$ cat src/rtl/hazard_pkg.sv
// Shared types and constants for the decode-stage hazard scheduler.
// A shadow slot mirrors one in-flight register write: valid, destination, is-load.
package hazard_pkg;

    localparam int SLOT_DST_W = 5;

    typedef struct packed {
        logic                  v;
        logic [SLOT_DST_W-1:0] dst;
        logic                  ld;
    } shadow_slot_t;

    localparam logic [1:0] SLOT_EX  = 2'd0;
    localparam logic [1:0] SLOT_MEM = 2'd1;
    localparam logic [1:0] SLOT_WB  = 2'd2;

    localparam logic [SLOT_DST_W-1:0] REG_ZERO = '0;

    // Register 0 is hardwired, so a write to it can never be a producer.
    function automatic logic slot_match(input shadow_slot_t s, input logic [SLOT_DST_W-1:0] r);
        return s.v && (s.dst == r) && (r != REG_ZERO);
    endfunction

endpackage

$ cat src/rtl/hazard_scheduler_if.sv
// Decode-side bundle between the ID stage and the hazard scheduler.
// HAZARD_STATS_EN adds the stall/flush statistics outputs.
interface hazard_scheduler_if #(parameter int REG_ADDR_W = 5);

    logic                  freeze;
    logic                  id_valid;
    logic [REG_ADDR_W-1:0] id_rs;
    logic [REG_ADDR_W-1:0] id_rt;
    logic                  id_use_rs;
    logic                  id_use_rt;
    logic                  id_early_use;
    logic                  id_redirect;
    logic                  id_reg_write;
    logic                  id_mem_read;
    logic [REG_ADDR_W-1:0] id_dst;

    logic                  pc_write;
    logic                  ifid_write;
    logic                  ifid_flush;
    logic                  idex_write;
    logic                  idex_bubble;
    logic                  stall;

`ifdef HAZARD_STATS_EN
    logic [31:0]           stall_cnt;
    logic [31:0]           flush_cnt;
    logic [1:0]            max_stall_run;
`endif

    modport master (
        output freeze, id_valid, id_rs, id_rt, id_use_rs, id_use_rt, id_early_use,
        output id_redirect, id_reg_write, id_mem_read, id_dst,
        input  pc_write, ifid_write, ifid_flush, idex_write, idex_bubble, stall
`ifdef HAZARD_STATS_EN
        , input stall_cnt, flush_cnt, max_stall_run
`endif
    );

    modport slave (
        input  freeze, id_valid, id_rs, id_rt, id_use_rs, id_use_rt, id_early_use,
        input  id_redirect, id_reg_write, id_mem_read, id_dst,
        output pc_write, ifid_write, ifid_flush, idex_write, idex_bubble, stall
`ifdef HAZARD_STATS_EN
        , output stall_cnt, flush_cnt, max_stall_run
`endif
    );

endinterface

$ cat src/rtl/hazard_match.sv
// Per-source hazard detector: does one ID operand depend on an in-flight write
// that cannot yet be delivered to the stage that consumes it?
module hazard_match
    import hazard_pkg::*;
#(
    parameter bit EX_FORWARD = 1'b1,
    parameter bit WB_BYPASS  = 1'b1
) (
    input  shadow_slot_t          i_slot_ex,
    input  shadow_slot_t          i_slot_mem,
    input  shadow_slot_t          i_slot_wb,
    input  logic [SLOT_DST_W-1:0] i_r,
    input  logic                  i_use,
    input  logic                  i_early_use,
    output logic                  o_hz
);

    logic w_m_ex;
    logic w_m_mem;
    logic w_m_wb;
    logic w_unused;

    // Load flags of MEM/WB never matter: their data is already forwardable.
    assign w_unused = &{1'b0, i_slot_mem.ld, i_slot_wb.ld};

    // ID-stage consumers see no forwarding; EX-stage consumers only miss a load still in EX.
    always_comb begin
        w_m_ex  = slot_match(i_slot_ex, i_r);
        w_m_mem = slot_match(i_slot_mem, i_r);
        w_m_wb  = slot_match(i_slot_wb, i_r);
        o_hz    = 1'b0;
        if (i_use) begin
            if (i_early_use || !EX_FORWARD) begin
                o_hz = w_m_ex | w_m_mem | (!WB_BYPASS && w_m_wb);
            end else begin
                o_hz = (w_m_ex & i_slot_ex.ld) | (!WB_BYPASS && w_m_wb);
            end
        end
    end

endmodule

$ cat src/rtl/hazard_scheduler.sv
// Decode-stage hazard scheduler: tracks in-flight writes in a shadow EX/MEM/WB
// pipeline and drives the PC, IF/ID and ID/EX enables, flush and bubble.
// Optional macro HAZARD_STATS_EN adds saturating stall/flush statistics.
module hazard_scheduler
    import hazard_pkg::*;
#(
    parameter int REG_ADDR_W = SLOT_DST_W,
    parameter bit EX_FORWARD = 1'b1,
    parameter bit WB_BYPASS  = 1'b1
) (
    input logic                Clk,
    input logic                Reset,
    hazard_scheduler_if.slave  bus
);

    shadow_slot_t          r_slot [3];
    shadow_slot_t          w_ex_next;
    logic [REG_ADDR_W-1:0] w_rs;
    logic [REG_ADDR_W-1:0] w_rt;
    logic                  w_use_rs;
    logic                  w_use_rt;
    logic                  w_hz_rs;
    logic                  w_hz_rt;
    logic                  w_stall;
    logic                  w_pc_write;
    logic                  w_ifid_write;
    logic                  w_ifid_flush;
    logic                  w_idex_write;
    logic                  w_idex_bubble;

    assign w_rs     = bus.id_rs;
    assign w_rt     = bus.id_rt;
    assign w_use_rs = bus.id_valid & bus.id_use_rs;
    assign w_use_rt = bus.id_valid & bus.id_use_rt;

    hazard_match #(.EX_FORWARD(EX_FORWARD), .WB_BYPASS(WB_BYPASS)) u_match_rs (
        .i_slot_ex   (r_slot[SLOT_EX]),
        .i_slot_mem  (r_slot[SLOT_MEM]),
        .i_slot_wb   (r_slot[SLOT_WB]),
        .i_r         (w_rs),
        .i_use       (w_use_rs),
        .i_early_use (bus.id_early_use),
        .o_hz        (w_hz_rs)
    );

    hazard_match #(.EX_FORWARD(EX_FORWARD), .WB_BYPASS(WB_BYPASS)) u_match_rt (
        .i_slot_ex   (r_slot[SLOT_EX]),
        .i_slot_mem  (r_slot[SLOT_MEM]),
        .i_slot_wb   (r_slot[SLOT_WB]),
        .i_r         (w_rt),
        .i_use       (w_use_rt),
        .i_early_use (bus.id_early_use),
        .o_hz        (w_hz_rt)
    );

    assign w_stall = w_hz_rs | w_hz_rt;

    // What ID hands to EX next edge; a stalled instruction becomes a bubble. A jal's $31 write
    // survives a redirect because only IF/ID is flushed.
    always_comb begin
        w_ex_next.v   = bus.id_valid & bus.id_reg_write & (bus.id_dst != REG_ZERO) & ~w_stall;
        w_ex_next.dst = bus.id_dst;
        w_ex_next.ld  = bus.id_mem_read;
    end

    // Shadow pipeline advances with the real pipeline and holds under freeze.
    always_ff @(posedge Clk or posedge Reset) begin
        if (Reset) begin
            for (int i = 0; i < 3; i++) begin
                r_slot[i] <= '0;
            end
        end else if (!bus.freeze) begin
            r_slot[SLOT_WB]  <= r_slot[SLOT_MEM];
            r_slot[SLOT_MEM] <= r_slot[SLOT_EX];
            r_slot[SLOT_EX]  <= w_ex_next;
        end
    end

    // Freeze beats stall beats redirect; a redirect seen while stalled is re-resolved later.
    always_comb begin
        w_pc_write    = 1'b1;
        w_ifid_write  = 1'b1;
        w_idex_write  = 1'b1;
        w_ifid_flush  = 1'b0;
        w_idex_bubble = 1'b0;
        if (bus.freeze) begin
            w_pc_write   = 1'b0;
            w_ifid_write = 1'b0;
            w_idex_write = 1'b0;
        end else if (w_stall) begin
            w_pc_write    = 1'b0;
            w_ifid_write  = 1'b0;
            w_idex_bubble = 1'b1;
        end else begin
            w_ifid_flush = bus.id_valid & bus.id_redirect;
        end
    end

    assign bus.pc_write    = w_pc_write;
    assign bus.ifid_write  = w_ifid_write;
    assign bus.ifid_flush  = w_ifid_flush;
    assign bus.idex_write  = w_idex_write;
    assign bus.idex_bubble = w_idex_bubble;
    assign bus.stall       = w_stall;

`ifdef HAZARD_STATS_EN
    logic [31:0] r_stall_cnt;
    logic [31:0] r_flush_cnt;
    logic [1:0]  r_run;
    logic [1:0]  r_max_run;
    logic [1:0]  w_run_inc;

    assign w_run_inc = (r_run == 2'd3) ? 2'd3 : r_run + 2'd1;

    // Saturating statistics; a frozen cycle neither extends nor breaks a stall run.
    always_ff @(posedge Clk or posedge Reset) begin
        if (Reset) begin
            r_stall_cnt <= '0;
            r_flush_cnt <= '0;
            r_run       <= '0;
            r_max_run   <= '0;
        end else begin
            if (w_stall && !bus.freeze && (r_stall_cnt != '1)) begin
                r_stall_cnt <= r_stall_cnt + 32'd1;
            end
            if (w_ifid_flush && (r_flush_cnt != '1)) begin
                r_flush_cnt <= r_flush_cnt + 32'd1;
            end
            if (!bus.freeze) begin
                if (w_stall) begin
                    r_run <= w_run_inc;
                    if (w_run_inc > r_max_run) begin
                        r_max_run <= w_run_inc;
                    end
                end else begin
                    r_run <= '0;
                end
            end
        end
    end

    assign bus.stall_cnt     = r_stall_cnt;
    assign bus.flush_cnt     = r_flush_cnt;
    assign bus.max_stall_run = r_max_run;
`endif

endmodule
$ cat src/flat_wrapper.sv
// flat-port wrapper written by rule: the top's interface ports become plain ports
module hazard_scheduler_flat import hazard_pkg::*;
#(
    parameter int REG_ADDR_W = SLOT_DST_W,
    parameter bit EX_FORWARD = 1'b1,
    parameter bit WB_BYPASS  = 1'b1
)
  (Clk, Reset, bus_freeze, bus_id_valid, bus_id_rs, bus_id_rt, bus_id_use_rs, bus_id_use_rt, bus_id_early_use, bus_id_redirect, bus_id_reg_write, bus_id_mem_read, bus_id_dst, bus_pc_write, bus_ifid_write, bus_ifid_flush, bus_idex_write, bus_idex_bubble, bus_stall);
  hazard_scheduler_if #(.REG_ADDR_W(REG_ADDR_W)) bus_i ();
  input logic Clk;
  input logic Reset;
  input wire logic [$bits(bus_i.freeze)-1:0] bus_freeze;
  input wire logic [$bits(bus_i.id_valid)-1:0] bus_id_valid;
  input wire logic [$bits(bus_i.id_rs)-1:0] bus_id_rs;
  input wire logic [$bits(bus_i.id_rt)-1:0] bus_id_rt;
  input wire logic [$bits(bus_i.id_use_rs)-1:0] bus_id_use_rs;
  input wire logic [$bits(bus_i.id_use_rt)-1:0] bus_id_use_rt;
  input wire logic [$bits(bus_i.id_early_use)-1:0] bus_id_early_use;
  input wire logic [$bits(bus_i.id_redirect)-1:0] bus_id_redirect;
  input wire logic [$bits(bus_i.id_reg_write)-1:0] bus_id_reg_write;
  input wire logic [$bits(bus_i.id_mem_read)-1:0] bus_id_mem_read;
  input wire logic [$bits(bus_i.id_dst)-1:0] bus_id_dst;
  output wire logic [$bits(bus_i.pc_write)-1:0] bus_pc_write;
  output wire logic [$bits(bus_i.ifid_write)-1:0] bus_ifid_write;
  output wire logic [$bits(bus_i.ifid_flush)-1:0] bus_ifid_flush;
  output wire logic [$bits(bus_i.idex_write)-1:0] bus_idex_write;
  output wire logic [$bits(bus_i.idex_bubble)-1:0] bus_idex_bubble;
  output wire logic [$bits(bus_i.stall)-1:0] bus_stall;
  assign bus_i.freeze = bus_freeze;
  assign bus_i.id_valid = bus_id_valid;
  assign bus_i.id_rs = bus_id_rs;
  assign bus_i.id_rt = bus_id_rt;
  assign bus_i.id_use_rs = bus_id_use_rs;
  assign bus_i.id_use_rt = bus_id_use_rt;
  assign bus_i.id_early_use = bus_id_early_use;
  assign bus_i.id_redirect = bus_id_redirect;
  assign bus_i.id_reg_write = bus_id_reg_write;
  assign bus_i.id_mem_read = bus_id_mem_read;
  assign bus_i.id_dst = bus_id_dst;
  assign bus_pc_write = bus_i.pc_write;
  assign bus_ifid_write = bus_i.ifid_write;
  assign bus_ifid_flush = bus_i.ifid_flush;
  assign bus_idex_write = bus_i.idex_write;
  assign bus_idex_bubble = bus_i.idex_bubble;
  assign bus_stall = bus_i.stall;
  hazard_scheduler #(.REG_ADDR_W(REG_ADDR_W), .EX_FORWARD(EX_FORWARD), .WB_BYPASS(WB_BYPASS)) u_core (.Clk(Clk), .Reset(Reset), .bus(bus_i));
endmodule
$ cat config.mk
export PLATFORM = ihp-sg13g2
export DESIGN_NAME = hazard_scheduler_flat
export DESIGN_NICKNAME = d
export VERILOG_FILES = /design/src/rtl/hazard_pkg.sv /design/src/rtl/hazard_scheduler_if.sv /design/src/rtl/hazard_match.sv /design/src/rtl/hazard_scheduler.sv /design/src/flat_wrapper.sv
export SDC_FILE = /design/constraint.sdc
export NUM_CORES = 1
export LEC_CHECK = 0
export ABC_AREA = 1
export BUFFER_PORTS_ARGS = -buffer_cell sg13g2_buf_2
export CAP_MARGIN = 20
export CORE_MARGIN = 18
export CORE_UTILIZATION = 35
export CTS_CLUSTER_DIAMETER = 120
export DETAILED_ROUTE_END_ITERATION = 8
export PLACE_DENSITY = 0.68
export SKIP_CTS_REPAIR_TIMING = 1
export SYNTH_ARGS = -nofsm -noshare
export SYNTH_HDL_FRONTEND = slang
export SYNTH_SLANG_ARGS = --single-unit
$ cat constraint.sdc
create_clock -name Clk -period 1.1 [get_ports Clk]
set_input_delay 0.11 -clock Clk [delete_from_list [all_inputs] [get_ports Clk]]
set_output_delay 0.11 -clock Clk [all_outputs]
set_load 0.1 [all_outputs]
# == Word level (Yosys, flattened, before mapping) ==
# Cells that the tools add are included.
# word_totals
inputBits,25
wordCells,43
out_inout_bits,6
regBits,13
# classes
n_mux,11
n_eq_ne,4
n_reduce_logical,11
bitwise_logic,12
# ops
operator,count
== test 5 bit,4
nonzero test 5 bit,3
two-way mux 1 bit,11
AND 1 bit,8
logical AND 1 bit,8
OR 1 bit,3
inverter 1 bit,1

# == Depth between registers and ports, before layout ==
# Gate-level depths: netlist (run 1).
# depth
word_depth,9
mapped_depth,11
mapped_depth_nobuf,10

# == By module ==
# From an unflattened synthesis (run 1), not the netlist that was laid out.
# unflattened
cells_unflattened,173
area_unflattened_um2,2476.7
# modules_own_cells
mod,seq_area_each_um2,area_each_um2,instances,cells_each
hazard_scheduler,1028.8,1660.2,1,89
hazard_match,0.0,408.2,2,42

# == Least setup slack after synthesis (run 1) ==
# No wires, ideal clock.
# synth_timing
kind,register to output
from,register u_core.r_slot[19] (netlist name)
to,output bus_pc_write
slack_ns,-0.389
t_required_ns,0.990
arrival_ns,1.379
path_buffers,1
stages_incl_launch_ff,12
path_cell_list,dfrbpq_1 inv_8 nor2_2 nor2_1 nand2_1 nor2_1 nand2_1 nand2_2 nand2_2 nand3_1 inv_1 buf_1
# synth_between
elab_chain_len,9
elab_cells_between_ends,17
classes_between,2 x eq/ne; 6 x mux; 5 x bitwise; 4 x reduce/logical
# synth_lines
item,line,source
from (decl),hazard_scheduler.sv:16,shadow_slot_t r_slot [3];
"from (signal, indexed assignment)",hazard_scheduler.sv:73,r_slot[SLOT_WB] <= r_slot[SLOT_MEM];
"from (signal, indexed assignment)",hazard_scheduler.sv:74,r_slot[SLOT_MEM] <= r_slot[SLOT_EX];
"from (signal, indexed assignment)",hazard_scheduler.sv:75,r_slot[SLOT_EX] <= w_ex_next;
== test 5 bit,hazard_pkg.sv:21,return s.v && (s.dst == r) && (r != REG_ZERO);
logical AND 1 bit (2 in series),hazard_pkg.sv:21,
AND 1 bit / OR 1 bit (equally long branches),"hazard_match.sv:36, hazard_match.sv:34",
two-way mux 1 bit,hazard_match.sv:33,if (i_early_use || !EX_FORWARD) begin
two-way mux 1 bit,hazard_match.sv:32,if (i_use) begin
OR 1 bit (*),hazard_scheduler.sv:56,assign w_stall = w_hz_rs | w_hz_rt;
two-way mux 1 bit (*) (2 in series),-,
to (decl),flat_wrapper.sv:23,output wire logic [$bits(bus_i.pc_write)-1:0] bus_pc_write;
# Every way passes the cells marked *; elsewhere a longest branch is shown, timed or not.

# == Final worst setup path (run 1) ==
# layout_timing
from,register u_core.r_slot[19] (netlist name)
to,output bus_idex_bubble
# layout_between
elab_chain_len,9
elab_cells_between_ends,17
classes_between,2 x eq/ne; 6 x mux; 5 x bitwise; 4 x reduce/logical
# layout_lines
item,line,source
== test 5 bit,hazard_pkg.sv:21,
logical AND 1 bit (2 in series),hazard_pkg.sv:21,
AND 1 bit / OR 1 bit (equally long branches),"hazard_match.sv:36, hazard_match.sv:34",
two-way mux 1 bit,hazard_match.sv:33,
two-way mux 1 bit,hazard_match.sv:32,
OR 1 bit (*),hazard_scheduler.sv:56,
two-way mux 1 bit (*),hazard_scheduler.sv:90,end else if (w_stall) begin
two-way mux 1 bit (*),hazard_scheduler.sv:86,if (bus.freeze) begin
to (decl),flat_wrapper.sv:27,output wire logic [$bits(bus_i.idex_bubble)-1:0] bus_idex_bubble;
# Marked as above.

==> out/qor.txt, run 1 <==
Status - finished with violations
Failing checks - negative setup slack
CTS tree - built
Sequential power share - 64.8%
Commonest cells post-synth - nand2_1 (27), nor2_1 (14), dfrbpq_1 (13), inv_1 (8)
Worst slew pin tran - 0.215 ns
CTS H-tree depth - 1
Post-synthesis xor/xnor area fraction - 12.4%
Ys flop type - dfrbpq_1
Post-synthesis simple-gate area fraction - 29.3%
Drt wl/cell - 21.6 um
Leakage - 149 nW
Worst Hold Slack - 0.111 ns
Pwr/cell area - 515 nW/um^2
CP required - 0.99 ns
Skew-Pair Late Insertion Delay - 0.17 ns
Max Root-Sink Buffers - 2
Main combinational cell family by area after synthesis - simple AND/OR/NAND/NOR gates
Die Height - 104 um
Horiz. Die Dim - 104 um
Gpl congestion - 0.531
Area growth syn-to-layout - 32.6%
Area after DPL - 2020 sq um
Total track usage - 4.57%
Internal Power - 0.865 mW
Period utilization - 117%
Final instance area - 2170 sq um
Routed Antenna Nets - 0
Initial antenna violation count - 0
Max reg flops - 13
First-pass GRT wire length - 5.49 mm
Most flops, register - u_core.r_slot
Compound-cell area share of the yosys netlist - 7.21%
Max VDD drop - 1.52 mV
Share of cells above drive strength 1 - 36.9%
Non-filler cells, final - 160
Final setup violation count - 5
Syn Inst Count - 119
Initial Util - 37.6%
Worst rel slew slack - 91.4%
Most common cell in the netlist - nand2_1
Syn Std Cell Area - 1630 sq um
Final #Nets - 186
Fin crit period - 1.28 ns
Synth unique cells - 20
Fillers - 267
DR vias - 856
Clock network fraction of total power - 13.3%
Post-DP HPWL - 2.90 mm
Yosys warns - 1
DRT iter0 DRCs - 65
Boundary pin count - 31
# rows - 17
Register area share after synthesis - 39.0%
DRC - 0
Cts bufs inserted - 3
DRT Wirelength - 3.46 mm
RSZ-0062 raised after global routing - true
# diodes - 0
Drt pass-1 iters - 4
Final Util - 49.9%
Cells after DPL - 149
Worst-path clk slew - 0.07 ns
Startpoint types - flop
# Taps - 0
MaxCap Viol Count - 0
CTS Sinks - 13
Crit. End Element - primary output
Post-synth top area cell - dfrbpq_1
Top flop regs - u_core.r_slot x13
Yosys top cell area share - 39.0%
Pins over their fanout limit - 0
Crit-path max FO - 6
Clk_skew - 0.000313 ns
Worst hold path class - in2reg
Core ar. - 4350 sq um
Setup CP Type - reg2out
Mux contribution to synthesized area - 5.55%
Final Hold Viols - 0
Combinational power share - 21.9%
IO Port Bufs - 30
Worst Path Arrival - 1.17 ns
Power, Total - 1.12 mW
Final Slew Violations - 0
Sw Ratio - 22.5%
Number of global-route vias before repair - 892
Via density - 5.35
Post-synthesis register bit count - 13
Psw - 0.251 mW
Total gr overflow - 0
Largest net degree at the start of global routing - 9
Syn_area_per_cell - 13.7 sq um
DIE AREA - 10900 sq um
Root Buffer Master - buf_2
Syn Nets - 144
Fmax - 0.779 GHz
Worst setup margin - -0.183 ns
Top cells by area, synth - dfrbpq_1 (39%), nand2_1 (12%), nor2_1 (6.2%), xnor2_1 (6.2%), xor2_1 (6.2%)
## layout by cell type (no fill, tap or decap), types with 3 or more instances in the layout
| cell type | Yosys | final |
|---|---|---|
| a21oi_1 | 6 | 5 |
| buf_1 | 2 | 7 |
| buf_16 | 0 | 3 |
| buf_2 | 1 | 30 |
| dfrbpq_1 | 13 | 7 |
| dfrbpq_2 | 0 | 6 |
| inv_1 | 8 | 7 |
| inv_2 | 3 | 5 |
| mux2_1 | 5 | 5 |
| nand2_1 | 27 | 26 |
| nand2_2 | 4 | 5 |
| nor2_1 | 14 | 12 |
| nor2_2 | 3 | 5 |
| nor3_1 | 4 | 4 |
| o21ai_1 | 7 | 7 |
| xnor2_1 | 7 | 7 |
| xor2_1 | 7 | 7 |
## critical path, cell delays in order, from the launching register on
cell and delay, ns:
dfrbpq_2 0.23, inv_8 0.03, buf_1 0.06, nand2_1 0.03, nand2_1 0.05, nor2_1 0.07
nand3_1 0.10, nand2_1 0.06, nand2_2 0.07, buf_4 0.09, a21oi_2 0.10, buf_16 0.12
## power by group through the flow
stage	combinational [mW]	clock (mW)	sequential (mW)
2_1_floorplan	0.148	0	0.719
3_3_place_gp	0.220	0	0.729
3_5_place_dp	0.226	0	0.729
4_1_cts	0.229	0.154	0.718
5_1_grt	0.268	0.173	0.724
6_report	0.244	0.149	0.723
## metal layers
layer	wire length, um	GRT usage [%]
Metal3	1620	6.87
Metal2	1830	12.1
Metal4	14	0
Metal5	0	0
## logic make-up (layout without fill, tap and decap cells)
family	count (synthesis)	after routing
mux	5	5
buf+inv	15	56
compound gates	13	13
flops	13	13
simple gates	59	59
xor+xnor	14	14
## area by class of cell
cell class | count | area, sq um | share of cell area (%)
sequential | 13 | 648 | 29.9
inverter | 12 | 87.1 | 4.02
clock buffer | 3 | 27.2 | 1.26
clock inverter | 1 | 5.44 | 0.251
timing repair buffer | 40 | 494 | 22.8
multi-input combinational | 91 | 907 | 41.8
## per-stage QoR
step | TNS (ns) | setup slack (ns)
after floorplan | -0.125 | -0.125
after global placement | 0 | 0.0477
after detailed placement | 0 | 0.0275
after CTS | -0.891 | -0.218
after global routing | -1.22 | -0.271
final | -0.752 | -0.183
## path summary, 6_finish.rpt
path,from,endpoint,slack (ns),cells after the start
setup / recovery,u_core.r_slot[19],bus_idex_bubble,-0.18,11
hold / removal,bus_id_dst[3],u_core.r_slot[18],0.11,3
setup reg to reg,u_core.r_slot[18],u_core.r_slot[20],0.14,10
hold reg to reg,u_core.r_slot[13],u_core.r_slot[13],0.32,2
max in group asynchronous,Reset,u_core.r_slot[8],0.64,3
min in group asynchronous,Reset,u_core.r_slot[17],0.25,2
Power figures use the tool's default switching activity.
==> run 2, diff against run 1 <==
--- a/config.mk
+++ b/config.mk
@@ -5,14 +5,13 @@
 export SDC_FILE = /design/constraint.sdc
 export NUM_CORES = 1
 export LEC_CHECK = 0
-export ABC_AREA = 1
 export BUFFER_PORTS_ARGS = -buffer_cell sg13g2_buf_2
 export CAP_MARGIN = 20
 export CORE_MARGIN = 18
 export CORE_UTILIZATION = 35
 export CTS_CLUSTER_DIAMETER = 120
 export DETAILED_ROUTE_END_ITERATION = 8
-export PLACE_DENSITY = 0.68
+export PLACE_DENSITY = 0.69
 export SKIP_CTS_REPAIR_TIMING = 1
 export SYNTH_ARGS = -nofsm -noshare
 export SYNTH_HDL_FRONTEND = slang
==> run 2 against run 1 <==
The run still ends with negative setup slack unresolved. Combinational power grew 13%. Cell area shrank 1.2%. Count of clock-buffer cells in the layout stayed put. Routed wire length fell by 4.1%. Flip-flop and latch count is the same. Global-route usage about the same. Sequential share of layout area up 0.61 points. Register-to-register slack got worse by 0.10 ns. Sequential power increased by 2%. Power up 4.5%. Critical path type unchanged. Highest routed layer unchanged.
==> out/qor.txt, run 2 <==
Die Height - 101 um (-2.8%)
FF+latch area - 653 sq um (+0.84%)
Leakage - 144 nW (-3.5%)
# rows - 17 (unchanged)
Post-synth top area cell - dfrbpq_1
Number of global-route vias before repair - 773 (-13%)
Worst setup margin - -0.243 ns (-0.0602 ns)
Total gr overflow - 0 (unchanged)
Most frequent cells in the layout - buf_2 (30), buf_1 (20), xor2_1 (16)
CP required - 0.99 ns (about the same)
DR vias - 733 (-14%)
Hold depth - 2 (-1)
Routed Antenna Nets - 0 (unchanged)
DRT iter0 DRCs - 51 (-22%)
DRT Wirelength - 3.32 mm (-4.1%)
CTS H-tree depth - 1 (unchanged)
Largest net degree at the start of global routing - 8 (-1)
CTS tree - built
Worst hold start - bus_id_mem_read
Via density - 5.64 (+5.4%)
Most flops, register - u_core.r_slot
Final Hold Viols - 0 (unchanged)
# Taps - 0 (unchanged)
Failing checks - negative setup slack
Fin crit period - 1.34 ns (+0.0602 ns)
Core ar. - 4160 sq um (-4.3%)
DRC - 0 (unchanged)
Wire length on Metal3 - 1.41 mm (-13%)
First-pass GRT wire length - 5.15 mm (-6.3%)
Initial Util - 35.9% (-1.6 points)
Final instance area - 2140 sq um (-1.2%)
Drt pass-1 iters - 4 (unchanged)
Max VDD drop - 5.00 mV (+230%)
Synth unique cells - 20 (unchanged)
Area after DPL - 2090 sq um (+3.5%)
Ys flop type - dfrbpq_1
Multi-input logic area - 829 sq um (-8.6%)
Pins over their fanout limit - 0 (unchanged)
Worst R2R End - u_core.r_slot[20]
Worst slew pin tran - 0.216 ns (+0.000841 ns)
Register area share after synthesis - 42.5% (+3.6 points)
Drt wl/cell - 25.5 um (+18%)
MaxCap Viol Count - 0 (unchanged)
Yosys warns - 1 (unchanged)
Status - finished with violations
Post-synthesis register bit count - 13 (unchanged)
CP bufs+invs - 1 (-3)
Syn Std Cell Area - 1500 sq um (-8.4%)
DIE AREA - 10300 sq um (-5.6%)
Final #Nets - 156 (-16%)
Area growth syn-to-layout - 43.2%
Most common cell in the netlist - xor2_1
Startpoint types - flop
Crit. End Element - primary output
Gpl congestion - 0.494 (-7.0%)
Initial antenna violation count - 0 (unchanged)
Worst r2r src - u_core.r_slot[11]
Crit-path max FO - 5 (-1)
Worst hold path class - in2reg
Top cells by area, synth - dfrbpq_1 (43%), xor2_1 (16%), mux2_1 (13%), nor4_2 (4.4%), xnor2_1 (3.9%)
Worst Path Arrival - 1.23 ns (+0.06 ns)
Routed length on Metal2 - 1.80 mm (-1.6%)
Syn Nets - 103 (-28%)
Worst rel slew slack - 91.4% (about the same)
Yosys top cell area share - 42.5% (+3.6 points)
Power, Total - 1.17 mW (+4.5%)
Place WS - -0.124 ns (-0.151 ns)
Skew-Pair Late Insertion Delay - 0.18 ns (about the same)
Syn Inst Count - 78 (-34%)
Horiz. Die Dim - 101 um (-2.8%)
Worst-path clk slew - 0.08 ns (about the same)
Crit-path max cell delay - 0.22 ns (about the same)
Commonest non-fill, non-tap cell in the layout - buf_2
Max reg flops - 13 (unchanged)
Top flop regs - u_core.r_slot x13
Boundary pin count - 31 (unchanged)
Final Slew Violations - 0 (unchanged)
Pwr/cell area - 544 nW/um^2 (+5.7%)
Worst path cell trace - xor2_1 > nor4_2 > nand4_1 > a21oi_1 > or2_2 > and2_2 > buf_16
Reg2Reg Setup Slack - 0.04 ns (-0.10 ns)
RSZ-0062 raised after global routing - true
Total track usage - 4.57% (about the same)
Clk_skew - 0.00784 ns (+0.00752 ns)
Share of cells above drive strength 1 - 40.8% (+3.9 points)
Root Buffer Master - buf_2
Fillers - 233 (-13%)
R2R depth - 7 (-3)
# diodes - 0 (unchanged)
Final setup violation count - 5 (unchanged)
Cts bufs inserted - 3 (unchanged)
Slowest cell on crit path - dfrbpq_2
Period utilization - 122% (+5.5 points)
Max Root-Sink Buffers - 2 (unchanged)
IO Port Bufs - 30 (unchanged)
Critical path's top delay family - simple AND/OR/NAND/NOR gates
Fmax - 0.745 GHz (-4.5%)
CTS Sinks - 13 (unchanged)
Post-DP HPWL - 2.81 mm (-3.2%)
Min-Delay Endpoint - u_core.r_slot[14]
Setup CP Type - reg2out
WL Metal4 - 108 um (+670%)
Syn_area_per_cell - 19.2 sq um (+40%)
Commonest cells post-synth - xor2_1 (16), dfrbpq_1 (13), mux2_1 (11), nand4_1 (5)
-- run 2: cell types whose count changed in the layout (fill, tap and decap cells not counted), sizes merged, moves of 2 or more --
cell | before | now
a21oi | 6 | 2
buf | 43 | 55
inv | 13 | 3
mux2 | 5 | 12
nand2 | 31 | 2
nand4 | 1 | 5
nor2 | 17 | 1
nor3 | 4 | 1
nor4 | 2 | 7
o21ai | 7 | 1
or2 | 0 | 2
xnor2 | 7 | 4
xor2 | 7 | 16
-- run 2: report_power, final --
| group | switching [mW] | internal [mW] | total [mW] |
|---|---|---|---|
| Sequential | 0.0341 | 0.701 | 0.735 |
| Clock | 0.0972 | 0.0576 | 0.155 |
| Combinational | 0.127 | 0.148 | 0.275 |
-- run 2: logic make-up (layout without fill, tap and decap cells) --
| logic type | Yosys count | count (layout) | share of synthesized area, % |
|---|---|---|---|
| AND/OR/NAND/NOR | 24 | 24 | 17.8 |
| XOR/XNOR | 20 | 20 | 19.4 |
| flip-flops | 13 | 13 | 42.5 |
| multiplexers | 12 | 12 | 14.7 |
| buffers and inverters | 6 | 58 | 3.76 |
| AO/OA/AOI/OAI | 3 | 3 | 1.82 |
-- run 2: worst max-delay path by stage --
| stage | cells after the start | end | startpoint |
|---|---|---|---|
| floorplan | 8 | bus_pc_write | u_core.r_slot[15] |
| global placement | 7 | bus_idex_bubble | u_core.r_slot[11] |
| detailed placement | 7 | bus_idex_bubble | u_core.r_slot[10] |
| CTS | 7 | bus_idex_bubble | u_core.r_slot[11] |
| global route | 7 | bus_idex_bubble | u_core.r_slot[10] |
| finish | 7 | bus_idex_bubble | u_core.r_slot[11] |
-- run 2: area by class of cell --
type	instances	area share [%]
timing repair buffer	52	28.8
inverter	2	0.508
multi-input combinational	59	38.7
clock inverter	1	0.254
sequential	13	30.5
clock buffer	3	1.27
-- run 2: metrics by stage --
stage                     util [%]  hold slack [ns]  instances  setup TNS [ns]
final                         51.5            0.113        130           -1.05
after global routing          51.5            0.101        130           -1.59
after CTS                     51.1            0.112        130           -1.51
after detailed placement      50.3            0.304        126          -0.445
after global placement        50.3            0.303        126          -0.202
after floorplan                  -            0.225         78          -0.763
-- run 2: worst register-to-register path, delay by kind of cell, from the launching register on --
family / cells / stage delay (ns)
xor gates and xnor gates: 1 / 0.11
DFF: 1 / 0.22
and+or+nand+nor: 3 / 0.41
buffers and inverters: 1 / 0.08
AOI/OAI and AO/OA: 2 / 0.14
-- run 2: routing by layer --
layer | track usage [%] | vias up | share of wire, %
Metal5 | 0 | - | 0
Metal4 | 0.188 | 0 | 3.3
Metal3 | 6.81 | 18 | 43
Metal2 | 12.0 | 326 | 54
Metal1 | - | 389 | -
==> run 3, diff against run 2 <==
--- a/config.mk
+++ b/config.mk
@@ -16,3 +16,4 @@
 export SYNTH_ARGS = -nofsm -noshare
 export SYNTH_HDL_FRONTEND = slang
 export SYNTH_SLANG_ARGS = --single-unit
+export TNS_END_PERCENT = 50
==> run 3 against run 2 <==
The flow still finishes with violations (negative setup slack). Count of clock-buffer cells in the layout unchanged. Die area unchanged. Cell count grew 0.77%. Cell area increased by 1.1%. Power hardly changed. Flip-flop and latch count unchanged. Worst setup slack got worse by 0.0061 ns. Routed wire length increased by 1.6%. Utilization rose by 0.57 points.
==> out/qor.txt, run 3 (synthesis results as in run 2) <==
Status - finished with violations
Failing checks - negative setup slack
Share of cells above drive strength 1 - 41.2% (+0.45 points)
Worst setup margin - -0.249 ns (-0.00611 ns)
First-pass GRT wire length - 5.26 mm (+2.2%)
Psw - 0.257 mW (-0.53%)
Non-filler cells, final - 131 (+0.77%)
Initial antenna violation count - 0 (unchanged)
Sw Ratio - 22.1% (-0.11 points)
Pwr/cell area - 538 nW/um^2 (-1.1%)
DIE AREA - 10300 sq um (unchanged)
Final setup violation count - 6 (+1)
MaxCap Viol Count - 0 (unchanged)
Uppermost layer routed - Metal4
Worst-path clk slew - 0.07 ns (about the same)
# rows - 17 (unchanged)
Setup CP Type - reg2out
Wire length on Metal3 - 1.39 mm (-1.9%)
Max Root-Sink Buffers - 2 (unchanged)
Die Height - 101 um (unchanged)
Cells after DPL - 125 (-0.79%)
Worst Path Arrival - 1.24 ns (about the same)
Worst rel slew slack - 91.4% (about the same)
Routed length on Metal2 - 1.95 mm (+8.1%)
Area growth syn-to-layout - 44.7%
FF+latch area - 653 sq um (unchanged)
Fmax - 0.741 GHz (-0.45%)
Total track usage - 4.61% (+0.040 points)
Clk_skew - 0.00564 ns (-0.00220 ns)
Most frequent cells in the layout - buf_2 (30), buf_1 (20), xor2_1 (16)
Top flop regs - u_core.r_slot x13
Final Slew Violations - 0 (unchanged)
Slowest cell on crit path - dfrbpq_1
Cts bufs inserted - 3 (unchanged)
Reg2Reg Setup Slack - -0.04 ns (-0.08 ns)
# Taps - 0 (unchanged)
DRT iter0 DRCs - 57 (+12%)
Crit-path max FO - 4 (-1)
Crit. End Element - primary output
Clock network fraction of total power - 13.2% (about the same)
Horiz. Die Dim - 101 um (unchanged)
# diodes - 0 (unchanged)
Worst slew pin tran - 0.216 ns (+0.000658 ns)
Final #Nets - 157 (+0.64%)
Power, Total - 1.17 mW (about the same)
DR vias - 763 (+4.1%)
Final TNS setup - -1.17 ns (-0.116 ns)
Most flops, register - u_core.r_slot
DRC - 0 (unchanged)
RSZ-0062 raised after global routing - true
Leakage - 142 nW (-1.4%)
Via density - 5.82 (+3.3%)
Worst path cell trace - xor2_1 > nor4_2 > nand3_1 > a21oi_1 > or2_2 > buf_1 > nor3_2 > buf_16
Commonest non-fill, non-tap cell in the layout - buf_2
Gpl congestion - 0.492 (-0.49%)
CTS Sinks - 13 (unchanged)
IO Port Bufs - 30 (unchanged)
Internal Power - 0.908 mW (+0.11%)
Critical path's top delay family - simple AND/OR/NAND/NOR gates
Combinational power share - 23.7% (about the same)
Max VDD drop - 2.78 mV (-44%)
Crit-path max cell delay - 0.24 ns (+0.02 ns)
Place WS - -0.121 ns (+0.00257 ns)
Fillers - 238 (+2.1%)
WL Metal4 - 44 um (-59%)
Routed Antenna Nets - 0 (unchanged)
Worst hold path class - in2reg
Initial Util - 35.9% (unchanged)
Skew-Pair Late Insertion Delay - 0.17 ns (about the same)
Period utilization - 123% (+0.56 points)
Max reg flops - 13 (unchanged)
Final Hold Viols - 0 (unchanged)
Multi-input logic area - 829 sq um (unchanged)
CTS H-tree depth - 1 (unchanged)
Root Buffer Master - buf_2
Largest net degree at the start of global routing - 9 (+1)
CTS tree - built
CP required - 0.99 ns (about the same)
Final instance area - 2170 sq um (+1.1%)
Drt pass-1 iters - 4 (unchanged)
Core ar. - 4160 sq um (unchanged)
Area after DPL - 2090 sq um (-0.35%)
Sequential power share - 63.1% (about the same)
CP bufs+invs - 2 (+1)
Drt wl/cell - 25.8 um (+0.85%)
DRT Wirelength - 3.37 mm (+1.6%)
Post-DP HPWL - 2.82 mm (+0.65%)
Pins over their fanout limit - 0 (unchanged)
Number of global-route vias before repair - 786 (+1.7%)
Total gr overflow - 0 (unchanged)
Fin crit period - 1.35 ns (+0.00611 ns)
Boundary pin count - 31 (unchanged)
Startpoint types - flop
## run 3: path summary, 6_finish.rpt
kind                       cells past startpoint              start                 to
min in group asynchronous                      2              Reset  u_core.r_slot[20]
min                                            2    bus_id_mem_read  u_core.r_slot[14]
min reg2reg                                    1  u_core.r_slot[14]  u_core.r_slot[14]
max in group asynchronous                      3              Reset  u_core.r_slot[15]
max reg2reg                                    8   u_core.r_slot[8]  u_core.r_slot[20]
max                                            8  u_core.r_slot[18]     bus_ifid_flush
## run 3: worst reg2reg max path, stage by stage, from the launching register on
cell      delay (ns)
dfrbpq_2        0.22
xor2_1          0.11
nor4_2          0.14
nand4_1         0.13
a21oi_1         0.09
or2_2           0.12
buf_2           0.09
buf_8           0.08
o21ai_1         0.05
## run 3: stage by stage
| stage | hold slack (ns) | util (%) |
|---|---|---|
| CTS | 0.115 | 50.9 |
| floorplan | 0.225 | - |
| finish | 0.123 | 52.0 |
| detailed placement | 0.304 | 50.1 |
| global route | 0.105 | 52.0 |
| global placement | 0.302 | 50.1 |
## run 3: power by group through the flow
stage	clock (mW)	combinational (mW)	sequential, mW
after floorplan	0	0.156	0.740
after global placement	0	0.261	0.747
after detailed placement	0	0.270	0.748
after CTS	0.157	0.272	0.736
after global routing	0.180	0.298	0.739
final	0.154	0.276	0.736
## run 3: per-layer routing
metal	vias to the layer above	GRT usage, %
Metal5	-	0
Metal4	0	0
Metal3	10	6.85
Metal2	365	12.4
Metal1	388	-
## run 3: area by class of cell
type / count / area share [%]
Multi-Input combinational cell: 59 / 38.3
Sequential cell: 13 / 30.2
Timing Repair Buffer: 53 / 29.6
Clock buffer: 3 / 1.26
Inverter: 2 / 0.503
Clock inverter: 1 / 0.251
